### src/rtl/mem_stage_pkg.sv
// rtl/mem_stage_pkg.sv - shared encodings and helpers for the memory-access stage
package mem_stage_pkg;

  localparam int TIMEOUT_CYCLES_DEF = 16;

  localparam logic [1:0] RES_ALU  = 2'b00;
  localparam logic [1:0] RES_MEM  = 2'b01;
  localparam logic [1:0] RES_LINK = 2'b10;

  typedef enum logic [0:0] {
    ST_IDLE = 1'b0,
    ST_WAIT = 1'b1
  } state_t;

  // Writeback value mux; the unused 2'b11 encoding falls back to the ALU result.
  function automatic logic [31:0] sel_result(input logic [1:0]  src,
                                             input logic [31:0] alu,
                                             input logic [31:0] rdata,
                                             input logic [31:0] link);
    case (src)
      RES_MEM:  sel_result = rdata;
      RES_LINK: sel_result = link;
      default:  sel_result = alu;
    endcase
  endfunction

endpackage

### src/rtl/mem_stage_mem_wb_reg.sv
// rtl/mem_stage_mem_wb_reg.sv - MEM/WB pipeline register with bubble insertion
module mem_stage_mem_wb_reg
  import mem_stage_pkg::*;
(
  input  logic        clk,
  input  logic        reset,
  input  logic        bubble,
  input  logic [4:0]  rd,
  input  logic        reg_write,
  input  logic [31:0] result,
  input  logic        exc,
  output logic [4:0]  mem_wb_rd,
  output logic        mem_wb_RegWrite,
  output logic [31:0] mem_wb_result,
  output logic        mem_wb_exc
);

  // Capture every cycle; a stalled cycle loads an all-zero bubble so WB never sees a half-done access.
  always_ff @(posedge clk) begin
    if (reset || bubble) begin
      mem_wb_rd       <= 5'd0;
      mem_wb_RegWrite <= 1'b0;
      mem_wb_result   <= 32'd0;
      mem_wb_exc      <= 1'b0;
    end else begin
      mem_wb_rd       <= rd;
      mem_wb_RegWrite <= reg_write;
      mem_wb_result   <= result;
      mem_wb_exc      <= exc;
    end
  end

endmodule

### src/rtl/mem_stage.sv
// rtl/mem_stage.sv - memory-access pipeline stage with data-memory handshake and timeout
module mem_stage
  import mem_stage_pkg::*;
#(
  parameter int TIMEOUT_CYCLES = TIMEOUT_CYCLES_DEF,
  parameter int CNT_W          = 5
) (
  input  logic        clk,
  input  logic        reset,
  input  logic [31:0] ex_mem_alu_result,
  input  logic [31:0] ex_mem_store_val,
  input  logic [4:0]  ex_mem_rd,
  input  logic        ex_mem_RegWrite,
  input  logic        ex_mem_MemRead,
  input  logic        ex_mem_MemWrite,
  input  logic [1:0]  ex_mem_ResultSrc,
  input  logic [31:0] ex_mem_link_val,
  output logic        dmem_req,
  output logic        dmem_we,
  output logic [31:0] dmem_addr,
  output logic [31:0] dmem_wdata,
  input  logic        dmem_ready,
  input  logic [31:0] dmem_rdata,
  output logic        stall_mem,
  output logic [4:0]  mem_wb_rd,
  output logic        mem_wb_RegWrite,
  output logic [31:0] mem_wb_result,
  output logic        mem_wb_exc,
  output logic [31:0] wb_data
);

  localparam logic [CNT_W-1:0] TIMEOUT_CNT = CNT_W'(TIMEOUT_CYCLES);

  state_t           state;
  logic [CNT_W-1:0] cnt;
  logic             mem_op;
  logic             misaligned;
  logic             timeout_hit;

  // Request side: address/data come straight from the frozen EX/MEM register, so they stay stable.
  always_comb begin
    mem_op      = ex_mem_MemRead | ex_mem_MemWrite;
    misaligned  = mem_op & (ex_mem_alu_result[1:0] != 2'b00);
    dmem_req    = mem_op & ~misaligned;
    dmem_we     = ex_mem_MemWrite;
    dmem_addr   = {ex_mem_alu_result[31:2], 2'b00};
    dmem_wdata  = ex_mem_store_val;
    timeout_hit = (state == ST_WAIT) & dmem_req & ~dmem_ready & (cnt == TIMEOUT_CNT);
    stall_mem   = dmem_req & ~dmem_ready & ~timeout_hit;
  end

  // Wait tracking: count stalled cycles and give up on the access once the limit is reached.
  always_ff @(posedge clk) begin
    if (reset) begin
      state <= ST_IDLE;
      cnt   <= '0;
    end else begin
      case (state)
        ST_IDLE: begin
          if (dmem_req && !dmem_ready) begin
            state <= ST_WAIT;
            cnt   <= CNT_W'(1);
          end
        end
        ST_WAIT: begin
          // A vanished request is treated like completion so the counter cannot run away.
          if (dmem_ready || !dmem_req || timeout_hit) begin
            state <= ST_IDLE;
            cnt   <= '0;
          end else begin
            cnt <= cnt + CNT_W'(1);
          end
        end
        default: begin
          state <= ST_IDLE;
          cnt   <= '0;
        end
      endcase
    end
  end

  mem_stage_mem_wb_reg u_mem_wb_reg (
    .clk             (clk),
    .reset           (reset),
    .bubble          (stall_mem),
    .rd              (ex_mem_rd),
    .reg_write       (ex_mem_RegWrite & ~misaligned & ~timeout_hit),
    .result          (sel_result(ex_mem_ResultSrc, ex_mem_alu_result, dmem_rdata, ex_mem_link_val)),
    .exc             (misaligned | timeout_hit),
    .mem_wb_rd       (mem_wb_rd),
    .mem_wb_RegWrite (mem_wb_RegWrite),
    .mem_wb_result   (mem_wb_result),
    .mem_wb_exc      (mem_wb_exc)
  );

  assign wb_data = mem_wb_result;

endmodule
### config.mk
export PLATFORM = ihp-sg13g2
export DESIGN_NAME = mem_stage
export DESIGN_NICKNAME = d
export VERILOG_FILES = /design/src/rtl/mem_stage_pkg.sv /design/src/rtl/mem_stage_mem_wb_reg.sv /design/src/rtl/mem_stage.sv
export SDC_FILE = /design/constraint.sdc
export NUM_CORES = 1
export LEC_CHECK = 0
export ABC_CLOCK_PERIOD_IN_PS = 2730
export BUFFER_PORTS_ARGS = -buffer_cell sg13g2_buf_2
export CAP_MARGIN = 20
export CORE_ASPECT_RATIO = 1.25
export CORE_MARGIN = 20
export CORE_UTILIZATION = 43
export DETAILED_ROUTE_END_ITERATION = 16
export HOLD_SLACK_MARGIN = 0.12
export MAX_ROUTING_LAYER = Metal4
export PLACE_DENSITY_LB_ADDON = 0.15
export SLEW_MARGIN = 20
export SYNTH_ARGS = -nofsm -noshare
export SYNTH_HDL_FRONTEND = slang
export SYNTH_SLANG_ARGS = --single-unit
### constraint.sdc
create_clock -name clk -period 2.73 [get_ports clk]
set_clock_uncertainty 0.15 [all_clocks]
set_input_delay 0.273 -clock clk [delete_from_list [all_inputs] [get_ports clk]]
set_output_delay 0.273 -clock clk [all_outputs]
set_load 0.01 [all_outputs]
* After elaboration in Yosys (flattened, before gate mapping)
Index checks and enable logic that the tools add are counted.
** Word-level totals
- Bits of input ports :: 141
- Output and inout port bits :: 138
- Bits in read-only memories :: 0
- Latch bits :: 0
- Memories :: 0
- Bits in registers :: 45
- Logic and storage cells :: 40
- Memory bits (writable) :: 0
** Cells by class
- Multipliers :: 0
- Multiplexer cells :: 7
- Reductions and logical operators :: 7
- Eq/ne operators :: 4
- Magnitude comparators :: 0
- Bitwise gates (word level) :: 15
- Divide/modulo/power cells :: 0
- Shifts and indexed selects :: 0
- Add/sub/neg operators :: 1
** Operators with widths (number)
- one-hot mux 32 bit (2 select lines) :: 1
- 2-to-1 mux 5 bit :: 2
- one-hot mux 5 bit (2 select lines) :: 1
- bitwise AND 1 bit :: 9
- adder 5 x 1 -> 5 bit, second input constant :: 1
- == test 5 bit, second input constant :: 1
- inverter 1 bit :: 4
- logical OR 1 bit :: 3
- == test 2 x 1 -> 1 bit, second input constant :: 1
- == test 2 bit, second input constant :: 1
- zero test 1 bit :: 2
- 2-to-1 mux 1 bit :: 2
- inequality test 2 bit, second input constant :: 1
- bitwise OR 1 bit :: 2
- one-hot mux 1 bit (2 select lines) :: 1
- nonzero test 2 bit :: 1
- logical AND 1 bit :: 1

* Logic depth before layout (Yosys ltp)
Gate-level depths: netlist (run 1).
- Depth in word-level cells :: 10
- Gate-level depth with buffers :: 7
- Depth with buffers taken out :: 4

* Modules after synthesis
A second synthesis (run 1) with hierarchy kept.
** Unflattened totals
- Cells, all modules :: 414
- Area, all modules :: 5684.5 um^2
** Modules (own cells, without submodules)
- mem_stage :: area an instance 3336.7 um^2, seq. area each 293.9 um^2, instances 1, cells an instance 330
- mem_stage_mem_wb_reg :: area an instance 2347.8 um^2, seq. area each 1910.6 um^2, instances 1, cells an instance 84

* Worst setup path after synthesis (run 1)
OpenSTA, ideal clock, no wires.
- Kind :: input port to flip-flop
- Start point :: input port ex_mem_alu_result[1]
- End point :: register u_mem_wb_reg.mem_wb_result[10]
- Cell stages on the path :: 7
- Path buffers :: 3
- Required time :: 2.455 ns
- Setup time :: 0.125 ns
- Setup slack :: 1.459 ns
- Arrival :: 0.997 ns
- Cell sequence :: or2_2 > or3_1 > buf_4 > o21ai_1 > buf_8 > buf_16 > a21oi_2
** On the way
- Longest elaborated chain between the ends :: 10
- Elaborated cells between the ends (all ways) :: 11
- Those cells by class :: bitwise: 9; reduce/logical: 2
** RTL lines
- start: declaration :: line mem_stage.sv:10 : input logic [31:0] ex_mem_alu_result,
- nonzero test 2 bit * :: line mem_stage.sv:43 : misaligned = mem_op & (ex_mem_alu_result[1:0] != 2'b00);
- bitwise AND 1 bit * :: line mem_stage.sv:43
- inverter 1 bit * :: line mem_stage.sv:44 : dmem_req = mem_op & ~misaligned;
- bitwise AND 1 bit * :: line mem_stage.sv:44
- bitwise AND 1 bit (3 in series) :: line mem_stage.sv:48 : timeout_hit = (state == ST_WAIT) & dmem_req & ~dmem_ready & (cnt == TIMEOUT_CNT);
- inverter 1 bit :: line mem_stage.sv:49 : stall_mem = dmem_req & ~dmem_ready & ~timeout_hit;
- bitwise AND 1 bit * :: line mem_stage.sv:49
- logical OR 1 bit * :: line mem_stage_mem_wb_reg.sv:20 : if (reset || bubble) begin
- end signal: assignment :: line mem_stage_mem_wb_reg.sv:28 : mem_wb_result <= result;
- end: declaration :: line mem_stage_mem_wb_reg.sv:14 : output logic [31:0] mem_wb_result,
Every way passes the cells marked *; elsewhere a longest branch is shown, timed or not.
A chain may end at the register's enable or synchronous reset.

* Worst setup path in the final report (run 1)
- Start point :: input port ex_mem_alu_result[1]
- End point :: register u_mem_wb_reg.mem_wb_result[27]
Same word-level chain as after synthesis.

==> results of run 1 <==
worst paths after layout:
kind | start | to | slack, ps | cells after the start
max | ex_mem_alu_result[1] | u_mem_wb_reg.mem_wb_result[27] | 460 | 9
min | ex_mem_link_val[9] | u_mem_wb_reg.mem_wb_result[9] | 140 | 3
max reg2reg | cnt[0] | u_mem_wb_reg.mem_wb_result[2] | 880 | 7
min reg2reg | cnt[3] | cnt[4] | 220 | 2
sequential cells by signal, indices dropped and copies added, names as in the netlist:
name,flops
u_mem_wb_reg.mem_wb_result,32
cnt,5
u_mem_wb_reg.mem_wb_rd,5
state,1
u_mem_wb_reg.mem_wb_RegWrite,1
u_mem_wb_reg.mem_wb_exc,1
logic make-up (layout without fill, tap and decap cells):
kind of cell	after synthesis	after routing	synth area share
simple gates	80	80	0.149
compound gates	68	68	0.170
other cells	2	47	0.00304
buf+inv	123	315	0.213
mux	1	1	0.00418
flops	45	45	0.462
per-layer routing:
metal / track usage / vias up
Metal1: - / 1439
Metal2: 0.262 / 1233
Metal3: 0.129 / 68
Metal4: 0.00410 / 0
Metal5: - / -
cell usage in the layout, fill, tap and decap left out, types with 7 or more instances in the layout:
| cell | Yosys | final |
|---|---|---|
| tiehi | 1 | 45 |
| buf_1 | 109 | 17 |
| nand3_1 | 11 | 11 |
| nor2b_1 | 7 | 7 |
| inv_1 | 9 | 12 |
| a22oi_1 | 32 | 32 |
| dfrbpq_1 | 45 | 45 |
| nand2_1 | 34 | 34 |
| buf_2 | 0 | 213 |
| a21oi_2 | 25 | 25 |
| a21oi_1 | 9 | 9 |
| buf_4 | 1 | 9 |
| dlygate4sd3_1 | 0 | 64 |
area by class of cell:
cell class	count	area (um2)
fill	510	3290
timing repair buffer	294	3100
sequential	45	2200
multi-input combinational	149	1540
tie	47	341
clock buffer	9	131
inverter	9	49.0
clock inverter	3	16.3
metrics by stage:
stage                     power (uW)  setup WS, ps  instance area (um2)  hold slack (ps)
after floorplan                 1100          1460                 5100              176
after global placement          1200          1030                 6190              202
after detailed placement        1200           972                 6190              213
after CTS                       1530           460                 7350              120
after global routing            1580           365                 7380              122
final                           1530           464                 7380              138
power by group through the flow:
| stage | clock network [uW] | logic [uW] | registers (uW) |
|---|---|---|---|
| 2_1_floorplan | 0 | 136 | 965 |
| 3_3_place_gp | 0 | 238 | 959 |
| 3_5_place_dp | 0 | 240 | 960 |
| 4_1_cts | 278 | 302 | 949 |
| 5_1_grt | 299 | 333 | 951 |
| 6_report | 269 | 309 | 950 |
tightest hold or removal path, delay by kind of cell:
family	cells	cell delay, ps
compound gates	2	150
buf+inv	1	60
==> key figures, run 1 <==
Run status
  • Status: finished clean

Critical path
  • Worst endpoint required time: 2690 ps
  • CP endpoint kind: flip-flop
  • Crit-path max FO: 8
  • CP top delay family: buffers and inverters
  • Crit path buffers/inverters: 5
  • Slowest stage cell, crit path: dlygate4sd3_1
  • CP cell instances: dlygate4sd3_1 -> buf_2 -> or2_2 -> or3_1 -> o21ai_1 -> buf_2 -> buf_1 -> a21oi_2 -> dlygate4sd3_1
  • Critical path arrival: 2230 ps
  • Crit Path Category: in -> reg
  • Startpoint Class: input port
  • Max incr delay on CP: 390 ps

GRT
  • Grt total ovfl: 0
  • Largest net degree at the start of global routing: 9
  • Initial antenna violation count: 0
  • Vias in the first global route: 2,780
  • Global-route wire length before repair: 21.1 mm
  • Tot GR Track Use: 0.131

Synthesis
  • Post-synth top area share: 0.462
  • Mapped Avg Cell Area: 15.0 um2
  • Warning count from the yosys run: 1
  • Area contributors post-synth: dfrbpq_1 (46%), buf_1 (17%), a21oi_2 (7.6%), a22oi_1 (7.3%), nand2_1 (5.2%)
  • Distinct cells, synth: 25
  • Most numerous cell in the Yosys netlist: buf_1
  • Synth cell count leaders: buf_1 (109), dfrbpq_1 (45), nand2_1 (34)
  • Top_reg_cell synth: dfrbpq_1
  • Seq/Total Area, Yosys: 0.462
  • Number of synthesized register bits: 45
  • Synth area leader: dfrbpq_1
  • Synthesized area: 4770 um2
  • Mapped Cells: 319

Min path
  • Hold Crit Class: in -> reg

Floorplanning
  • Chip height: 158 um
  • Tap Count: 0
  • Core Area: 10,700 um2
  • Cell Rows: 30
  • Number of I/O pins: 279
  • Initial Utilization: 0.447
  • Die X: 134 um
  • Die area: 21,200 um2

Routing
  • Detailed-route vias per instance: 4.93
  • DRT Pass-1 Iters: 4
  • Initial drt markers: 100
  • Post-DRT Antenna Nets: 0
  • WL Metal4: 361 um
  • WL Metal3: 6.08 mm
  • Drt drc: 0
  • Vias after detailed routing: 2,740
  • Routed wire length per instance: 27.1 um
  • Post-Route WL: 15.1 mm
  • Wire length on Metal2: 8.64 mm
  • Top layer in use: Metal4

STA
  • Finish-stage setup viols: 0
  • Max-fanout violation count: 0
  • RSZ-0062 raised after global routing: no
  • Final hold violation count: 0
  • Final Max Slew Viols: 0
  • Fin crit period: 2270 ps
  • Worst Max-Slew Pin Slew: 337 ps
  • Worst slew margin: 0.865
  • Final period util: 0.830
  • Fmax: 0.441 GHz
  • TNS Setup: 0 ps

Finish
  • Antenna diodes: 0
  • Layout Cells excl Fill: 556
  • Final net count: 696
  • Final core occ: 0.692
  • Syn-to-layout area delta: 54.7%
  • Share of layout cells above drive strength 1: 0.464

Clocking
  • Skew-Pair Late Insertion Delay: 230 ps
  • Hold Buf Count CTS: 62
  • Clk root buf: buf_4
  • Post-CTS Setup Bufs: 0
  • CTS resizes: 0
  • Clk slew on worst S/H paths: 40 ps
  • Num Clock Sinks: 45
  • H-tree levels: 3
  • Total CTS buffers: 9
  • Max Root-Sink Buffers: 2
  • CTS tree: done

Pwr
  • Comb power frac: 0.202
  • Register share of total power: 0.621
  • Internal power: 1230 uW
  • VDD IR-drop max: 0.00279 V
  • Static Leak: 0.270 uW
  • Clk network pwr share: 0.176
  • Switching power: 295 uW
  • PwrDens: 207 nW/um2
  • Net Sw Frac: 0.193

Placement
  • Gpl congestion: 0.747
  • Post-DP HPWL: 11.4 mm
  • Placed Cells: 480
  • IO Port Bufs: 212

Job
  • Max-cap violations: 0
Power figures use the tool's default switching activity.
==> run 2, diff against run 1 <==
--- a/config.mk
+++ b/config.mk
@@ -5,12 +5,13 @@
 export SDC_FILE = /design/constraint.sdc
 export NUM_CORES = 1
 export LEC_CHECK = 0
-export ABC_CLOCK_PERIOD_IN_PS = 2730
+export ABC_AREA = 1
+export ABC_CLOCK_PERIOD_IN_PS = 2100
 export BUFFER_PORTS_ARGS = -buffer_cell sg13g2_buf_2
 export CAP_MARGIN = 20
 export CORE_ASPECT_RATIO = 1.25
 export CORE_MARGIN = 20
-export CORE_UTILIZATION = 43
+export CORE_UTILIZATION = 38
 export DETAILED_ROUTE_END_ITERATION = 16
 export HOLD_SLACK_MARGIN = 0.12
 export MAX_ROUTING_LAYER = Metal4
==> constraint.sdc (replaced) <==
create_clock -name clk -period 2.1 [get_ports clk]
set_clock_uncertainty 0.15 [all_clocks]
set_input_delay 0.21 -clock clk [delete_from_list [all_inputs] [get_ports clk]]
set_output_delay 0.21 -clock clk [all_outputs]
set_load 0.01 [all_outputs]
==> run 2 against run 1 <==
Compared with the run above:
- combinational power grew 31%
- global-route usage shrank 0.59 points
- setup slack lost 290 ps
- clock-buffer cell count unchanged
- final cell count grew 1.4%
- first-iteration DRC count increased by 13%
==> key figures, run 2 <==
STA
  • Worst slew margin: 0.859 (-0.00645)
  • Final hold violation count: 0 (unchanged)
  • Final period util: 0.919
  • RSZ-0062 raised after global routing: no
  • TNS Setup: 0 ps (unchanged)
  • Fmax: 0.518 GHz
  • Finish-stage setup viols: 0 (unchanged)
  • Fin crit period: 1930 ps
  • Final Max Slew Viols: 0 (unchanged)
  • Worst Max-Slew Pin Slew: 354 ps (+16.2 ps)
  • Max-fanout violation count: 0 (unchanged)

Synthesis
  • Post-synth top area share: 0.492 (+0.0305)
  • Warning count from the yosys run: 1 (unchanged)
  • Synthesized area: 4480 um2 (-6.2%)
  • Mapped Avg Cell Area: 14.3 um2 (-4.7%)
  • Mapped Cells: 314 (-1.6%)
  • Seq/Total Area, Yosys: 0.492 (+0.0305)
  • Most numerous cell in the Yosys netlist: buf_1
  • Number of synthesized register bits: 45 (unchanged)
  • Top_reg_cell synth: dfrbpq_1
  • Synth area leader: dfrbpq_1
  • Synth cell count leaders: buf_1 (108), dfrbpq_1 (45), nand2_1 (45)
  • Distinct cells, synth: 20 (-20%)
  • Area contributors post-synth: dfrbpq_1 (49%), buf_1 (18%), a22oi_1 (7.8%), nand2_1 (7.3%), a21oi_1 (5.5%)

GRT
  • Grt total ovfl: 0 (unchanged)
  • GRT busiest layer: Metal2
  • Largest net degree at the start of global routing: 9 (unchanged)
  • Metal3 usage: 0.117 (-0.0121)
  • Tot GR Track Use: 0.125 (-0.00586)
  • Metal4 Use GR: 0.000426 (-0.00367)
  • Vias in the first global route: 2,720 (-2.2%)
  • Grt Metal2 use: 0.263 (+0.000500)
  • Global-route wire length before repair: 21.0 mm (-0.47%)
  • Initial antenna violation count: 0 (unchanged)

Pwr
  • Comb power frac: 0.204 (+0.002)
  • Internal power: 1610 uW (+31%)
  • Switching power: 373 uW (+26%)
  • Clk network pwr share: 0.175 (about the same)
  • Register share of total power: 0.622 (about the same)
  • PwrDens: 269 nW/um2 (+30%)
  • Net Sw Frac: 0.188 (-0.00532)
  • VDD IR-drop max: 0.00642 V (+130%)
  • Static Leak: 0.305 uW (+13%)

Floorplanning
  • Number of I/O pins: 279 (unchanged)
  • Die area: 22,100 um2 (+4.4%)
  • Cell Rows: 31 (+3.3%)
  • Core Area: 11,300 um2 (+6.0%)
  • Chip height: 161 um (+2.3%)
  • Initial Utilization: 0.396 (-0.0514)
  • Tap Count: 0 (unchanged)
  • Die X: 137 um (+2.1%)

Critical path
  • Worst reg-to-reg path cell count: 9 (+2)
  • CP cell instances: dlygate4sd3_1 -> buf_2 -> inv_1 -> nand2_2 -> nor3_2 -> nand2_2 -> nand2_2 -> buf_1 -> buf_1 -> a21oi_1 -> dlygate4sd3_1
  • Worst endpoint required time: 2060 ps (-630 ps)
  • Crit Path Category: in -> reg
  • Reg2reg end: u_mem_wb_reg.mem_wb_result[27]
  • Worst Setup SP: ex_mem_alu_result[0]
  • Critical path arrival: 1900 ps (-330 ps)
  • Crit path buffers/inverters: 6 (+1)
  • Reg2reg setup slack: 370 ps (-510 ps)
  • Top cell by count, worst path: nand2_2
  • Startpoint Class: input port
  • CP endpoint kind: flip-flop
  • Reg2reg start: state
  • Slowest stage cell, crit path: dlygate4sd3_1
  • Crit-path max FO: 8 (unchanged)
  • Max incr delay on CP: 390 ps (about the same)
  • CP top delay family: buffers and inverters

Min path
  • Hold Path Sink: u_mem_wb_reg.mem_wb_RegWrite
  • Hold path start: ex_mem_MemRead
  • Hold Crit Class: in -> reg
  • Hold Path Stages: 5 (+2)

Routing
  • Vias after detailed routing: 2,700 (-1.5%)
  • Post-DRT Antenna Nets: 0 (unchanged)
  • DRT Pass-1 Iters: 4 (unchanged)
  • Post-Route WL: 14.7 mm (-2.5%)
  • Drt drc: 0 (unchanged)
  • Detailed-route vias per instance: 4.79 (-2.9%)
  • Routed wire length per instance: 26.1 um (-3.9%)
  • Initial drt markers: 113 (+13%)

Clocking
  • Hold Buf Count CTS: 74 (+19%)
  • CTS tree: done
  • H-tree levels: 3 (unchanged)
  • CTS resizes: 0 (unchanged)
  • Total CTS buffers: 9 (unchanged)
  • Post-CTS Setup Bufs: 0 (unchanged)
  • Clk root buf: buf_4
  • Clk slew on worst S/H paths: 50 ps (about the same)
  • Skew-Pair Late Insertion Delay: 230 ps (about the same)
  • Max Root-Sink Buffers: 2 (unchanged)
  • Num Clock Sinks: 45 (unchanged)

Finish
  • Max FFs per register: 32 (unchanged)
  • Final Cell Area: 7370 um2 (-0.12%)
  • Share of layout cells above drive strength 1: 0.422 (-0.0420)
  • Syn-to-layout area delta: 64.7%
  • Layout Cells excl Fill: 564 (+1.4%)
  • Final net count: 704 (+1.1%)
  • Antenna diodes: 0 (unchanged)
  • Biggest regs: u_mem_wb_reg.mem_wb_result (32), cnt (5), u_mem_wb_reg.mem_wb_rd (5)
  • Largest Register: u_mem_wb_reg.mem_wb_result
  • Most common cell after layout, fill and taps aside: buf_2
  • FILL cells: 585 (+15%)
  • Commonest cells after routing, fill and taps aside: buf_2 (213), dlygate4sd3_1 (74), nand2_1 (45), dfrbpq_1 (45), tiehi (45)

Placement
  • Placed Cells: 478 (-0.42%)
  • Placed cell area: 6020 um2 (-2.8%)
  • Post-DP HPWL: 11.6 mm (+1.2%)
  • Gpl congestion: 0.786 (+5.3%)
  • IO Port Bufs: 212 (unchanged)

Job
  • Max-cap violations: 0 (unchanged)

Run status
  • Status: finished clean
[run 2: cell type report]
cell class | count | area, um2 | area share
timing repair buffer | 305 | 3270 | 0.444
inverter | 8 | 43.5 | 0.00591
tie | 47 | 341 | 0.0463
clock buffer | 9 | 131 | 0.0177
clock inverter | 3 | 16.3 | 0.00221
sequential | 45 | 2200 | 0.299
multi-input combinational | 147 | 1370 | 0.185
[run 2: worst min-delay path, cell delays in order]
cell,delay (ps)
buf_2,50
nor2_1,50
inv_1,40
o21ai_1,70
and2_1,80
[run 2: how the worst max path moves through the flow]
stage	cells past startpoint	endpoint	slack, ps
2_1_floorplan	8	u_mem_wb_reg.mem_wb_result[16]	1070
3_3_place_gp	6	u_mem_wb_reg.mem_wb_result[21]	650
3_5_place_dp	6	u_mem_wb_reg.mem_wb_result[21]	620
4_1_cts	11	u_mem_wb_reg.mem_wb_result[30]	160
5_1_grt	11	u_mem_wb_reg.mem_wb_result[27]	40
6_report	11	u_mem_wb_reg.mem_wb_result[30]	170
[run 2: metal layers]
metal,wire length (um),up-vias,part of all wire
Metal1,-,1429,-
Metal2,8980,1213,0.61
Metal3,5480,58,0.37
Metal4,250,0,0.017
Metal5,0,-,0
[run 2: cell families after synthesis]
kind of cell | synth area share
buf+inv | 0.199
compound gates | 0.171
flops | 0.492
simple gates | 0.134
other cells | 0.00324
[run 2: stage by stage]
step | total power [uW] | setup WS [ps] | hold slack [ps] | util
finish | 1990 | 170 | 153 | 0.652
global route | 2070 | 37.7 | 168 | 0.652
CTS | 2000 | 164 | 145 | 0.652
detailed placement | 1550 | 618 | 166 | 0.532
global placement | 1550 | 649 | 162 | 0.532
floorplan | 1410 | 1070 | 113 | -
[run 2: power by group through the flow]
stage	registers, uW	clock network [uW]	logic, uW
after floorplan	1250	0	153
after global placement	1250	0	300
after detailed placement	1250	0	303
after CTS	1230	366	399
after global routing	1240	398	435
final	1230	347	404
==> run 3, diff against run 2 <==
--- a/config.mk
+++ b/config.mk
@@ -13,6 +13,7 @@
 export CORE_MARGIN = 20
 export CORE_UTILIZATION = 38
 export DETAILED_ROUTE_END_ITERATION = 16
+export GPL_TIMING_DRIVEN = 0
 export HOLD_SLACK_MARGIN = 0.12
 export MAX_ROUTING_LAYER = Metal4
 export PLACE_DENSITY_LB_ADDON = 0.15
==> run 3 against run 2 <==
Compared with the run above:
- setup slack lost 19 ps
- critical path type unchanged
- clock-buffer cell count unchanged
- sequential power is essentially flat
- non-clock buffer count up 145
==> key figures, run 3 (same netlist as run 2, synthesis figures left out) <==
Floorplanning
  • Initial Utilization: 0.396 (unchanged)
  • Chip height: 161 um (unchanged)
  • Cell Rows: 31 (unchanged)
  • Number of I/O pins: 279 (unchanged)
  • Die area: 22,100 um2 (unchanged)
  • Tap Count: 0 (unchanged)
  • Die X: 137 um (unchanged)
  • Core Area: 11,300 um2 (unchanged)

Pwr
  • PnR Total Power: 2090 uW (+5.5%)
  • PwrDens: 244 nW/um2 (-9.4%)
  • Register share of total power: 0.589 (-0.033)
  • Static Leak: 0.244 uW (-20%)
  • Switching power: 424 uW (+14%)
  • Net Sw Frac: 0.203 (+0.0146)
  • Clk network pwr share: 0.171 (-0.004)
  • Internal power: 1670 uW (+3.6%)
  • Comb power frac: 0.240 (+0.036)
  • VDD IR-drop max: 0.00300 V (-53%)

Run status
  • Status: finished clean

Routing
  • Post-Route WL: 18.4 mm (+25%)
  • Initial drt markers: 181 (+60%)
  • Vias after detailed routing: 3,239 (+20%)
  • DRT Pass-1 Iters: 4 (unchanged)
  • Drt drc: 0 (unchanged)
  • Detailed-route vias per instance: 4.57 (-4.6%)
  • Routed wire length per instance: 26.0 um (-0.38%)
  • Post-DRT Antenna Nets: 0 (unchanged)

Clocking
  • Total CTS buffers: 9 (unchanged)
  • Post-CTS Setup Bufs: 0 (unchanged)
  • H-tree levels: 3 (unchanged)
  • Skew-Pair Late Insertion Delay: 230 ps (about the same)
  • Clk slew on worst S/H paths: 50 ps (about the same)
  • Clk root buf: buf_4
  • Num Clock Sinks: 45 (unchanged)
  • Max Root-Sink Buffers: 2 (unchanged)
  • CTS tree: done

GRT
  • Metal4 Use GR: 0.00213 (+0.00171)
  • Grt total ovfl: 0 (unchanged)
  • Metal3 usage: 0.141 (+0.0250)
  • Tot GR Track Use: 0.156 (+0.0304)
  • Global-route wire length before repair: 26.2 mm (+25%)
  • GRT busiest layer: Metal2
  • Initial antenna violation count: 0 (unchanged)
  • Largest net degree at the start of global routing: 9 (unchanged)
  • Grt Metal2 use: 0.329 (+0.0665)
  • Vias in the first global route: 3,256 (+20%)

Critical path
  • Crit Path Category: in -> reg
  • Startpoint Class: input port
  • Worst reg-to-reg path cell count: 10 (+1)
  • Slowest stage cell, crit path: dlygate4sd3_1
  • CP cell instances: dlygate4sd3_1 -> buf_2 -> inv_1 -> nand2_2 -> nor3_2 -> nand2_2 -> nand2_2 -> buf_8 -> buf_1 -> buf_8 -> a21oi_2 -> dlygate4sd3_1
  • Crit-path max FO: 8 (unchanged)
  • Max incr delay on CP: 380 ps (about the same)
  • Reg2reg end: u_mem_wb_reg.mem_wb_result[21]
  • Reg2reg setup slack: 380 ps (about the same)
  • CP endpoint kind: flip-flop
  • Worst endpoint required time: 2070 ps (about the same)
  • Reg2reg start: state
  • Critical path arrival: 1920 ps (+20 ps)
  • Top cell by count, worst path: nand2_2

STA
  • Final period util: 0.928 (+0.00901)
  • Final hold violation count: 0 (unchanged)
  • Max-fanout violation count: 0 (unchanged)
  • Final Max Slew Viols: 0 (unchanged)
  • Final worst slack: 151 ps (-18.9 ps)
  • Worst slew margin: 0.894 (+0.0353)
  • TNS Setup: 0 ps (unchanged)
  • Finish-stage setup viols: 0 (unchanged)
  • Fin crit period: 1950 ps (+18.9 ps)
  • Hold Slack: 169 ps (+16.1 ps)
  • Fmax: 0.513 GHz (-0.97%)
  • Worst Max-Slew Pin Slew: 265 ps (-88.6 ps)
  • RSZ-0062 raised after global routing: no

Finish
  • FILL cells: 529 (-9.6%)
  • Biggest regs: u_mem_wb_reg.mem_wb_result (32), cnt (5), u_mem_wb_reg.mem_wb_rd (5)
  • Antenna diodes: 0 (unchanged)
  • Final core occ: 0.759 (+0.107)
  • Most common cell after layout, fill and taps aside: buf_2
  • Largest Register: u_mem_wb_reg.mem_wb_result
  • Final net count: 849 (+21%)
  • Max FFs per register: 32 (unchanged)
  • Commonest cells after routing, fill and taps aside: buf_2 (246), buf_1 (121), dlygate4sd3_1 (81)
  • Share of layout cells above drive strength 1: 0.385 (-0.0369)
  • Syn-to-layout area delta: 91.7%

Placement
  • Place WS: 372 ps (-246 ps)
  • Gpl congestion: 0.789 (+0.29%)
  • IO Port Bufs: 244 (+15%)
  • Post-DP HPWL: 14.2 mm (+23%)

Min path
  • Hold Path Stages: 5 (unchanged)
  • Hold Path Sink: u_mem_wb_reg.mem_wb_RegWrite
  • Hold path start: ex_mem_MemWrite
  • Hold Crit Class: in -> reg

Job
  • Max-cap violations: 0 (unchanged)
[run 3: area by class of cell]
| type | instances | area (um2) | area share |
|---|---|---|---|
| plain buffers | 112 | 849 | 0.0989 |
| clock buffers | 9 | 131 | 0.0152 |
| clock inverters | 3 | 16.3 | 0.00190 |
| inverters | 8 | 43.5 | 0.00507 |
| multi-input cells | 147 | 1370 | 0.159 |
| flip-flops and latches | 45 | 2200 | 0.257 |
| tie cells | 47 | 341 | 0.0397 |
| repair buffers | 338 | 3630 | 0.423 |
[run 3: through the flow]
stage / cell area (um2) / cells
after floorplan: 4800 / 359
final: 8580 / 709
after global routing: 8580 / 709
after detailed placement: 7110 / 616
after CTS: 8580 / 709
after global placement: 7020 / 603
[run 3: power groups by stage]
stage                     sequential [uW]  combinational (uW)  clock (uW)
after global placement               1250                 373           0
after CTS                            1230                 491         365
after detailed placement             1250                 387           0
after floorplan                      1250                 153           0
after global routing                 1240                 540         398
final                                1230                 503         358
[run 3: how the worst max path moves through the flow]
stage	startpoint	to	cells past startpoint
final	ex_mem_alu_result[0]	u_mem_wb_reg.mem_wb_result[21]	12
after global routing	ex_mem_alu_result[0]	u_mem_wb_reg.mem_wb_result[21]	12
after CTS	ex_mem_alu_result[0]	u_mem_wb_reg.mem_wb_result[20]	12
after detailed placement	ex_mem_alu_result[0]	u_mem_wb_reg.mem_wb_result[19]	11
after global placement	ex_mem_ResultSrc[0]	u_mem_wb_reg.mem_wb_result[6]	7
after floorplan	state	u_mem_wb_reg.mem_wb_result[16]	8
[run 3: metal layers]
| layer | part of all wire | wire length [um] | vias to the layer above |
|---|---|---|---|
| Metal2 | 0.60 | 11000 | 1436 |
| Metal1 | - | - | 1719 |
| Metal3 | 0.37 | 6810 | 84 |
| Metal5 | 0 | 0 | - |
| Metal4 | 0.033 | 599 | 0 |
[run 3: critical path, delay by kind of cell]
kind	cells	cell delay (ps)
buffers and inverters	7	1270
and+or+nand+nor	4	410
AOI/OAI and AO/OA	1	30
[run 3: timing repair]
action                     4_1_cts  5_1_grt
setup endpoints to repair        0        0
gates resized for setup          0        0
hold endpoints to repair        44        0
hold buffers                    81        0
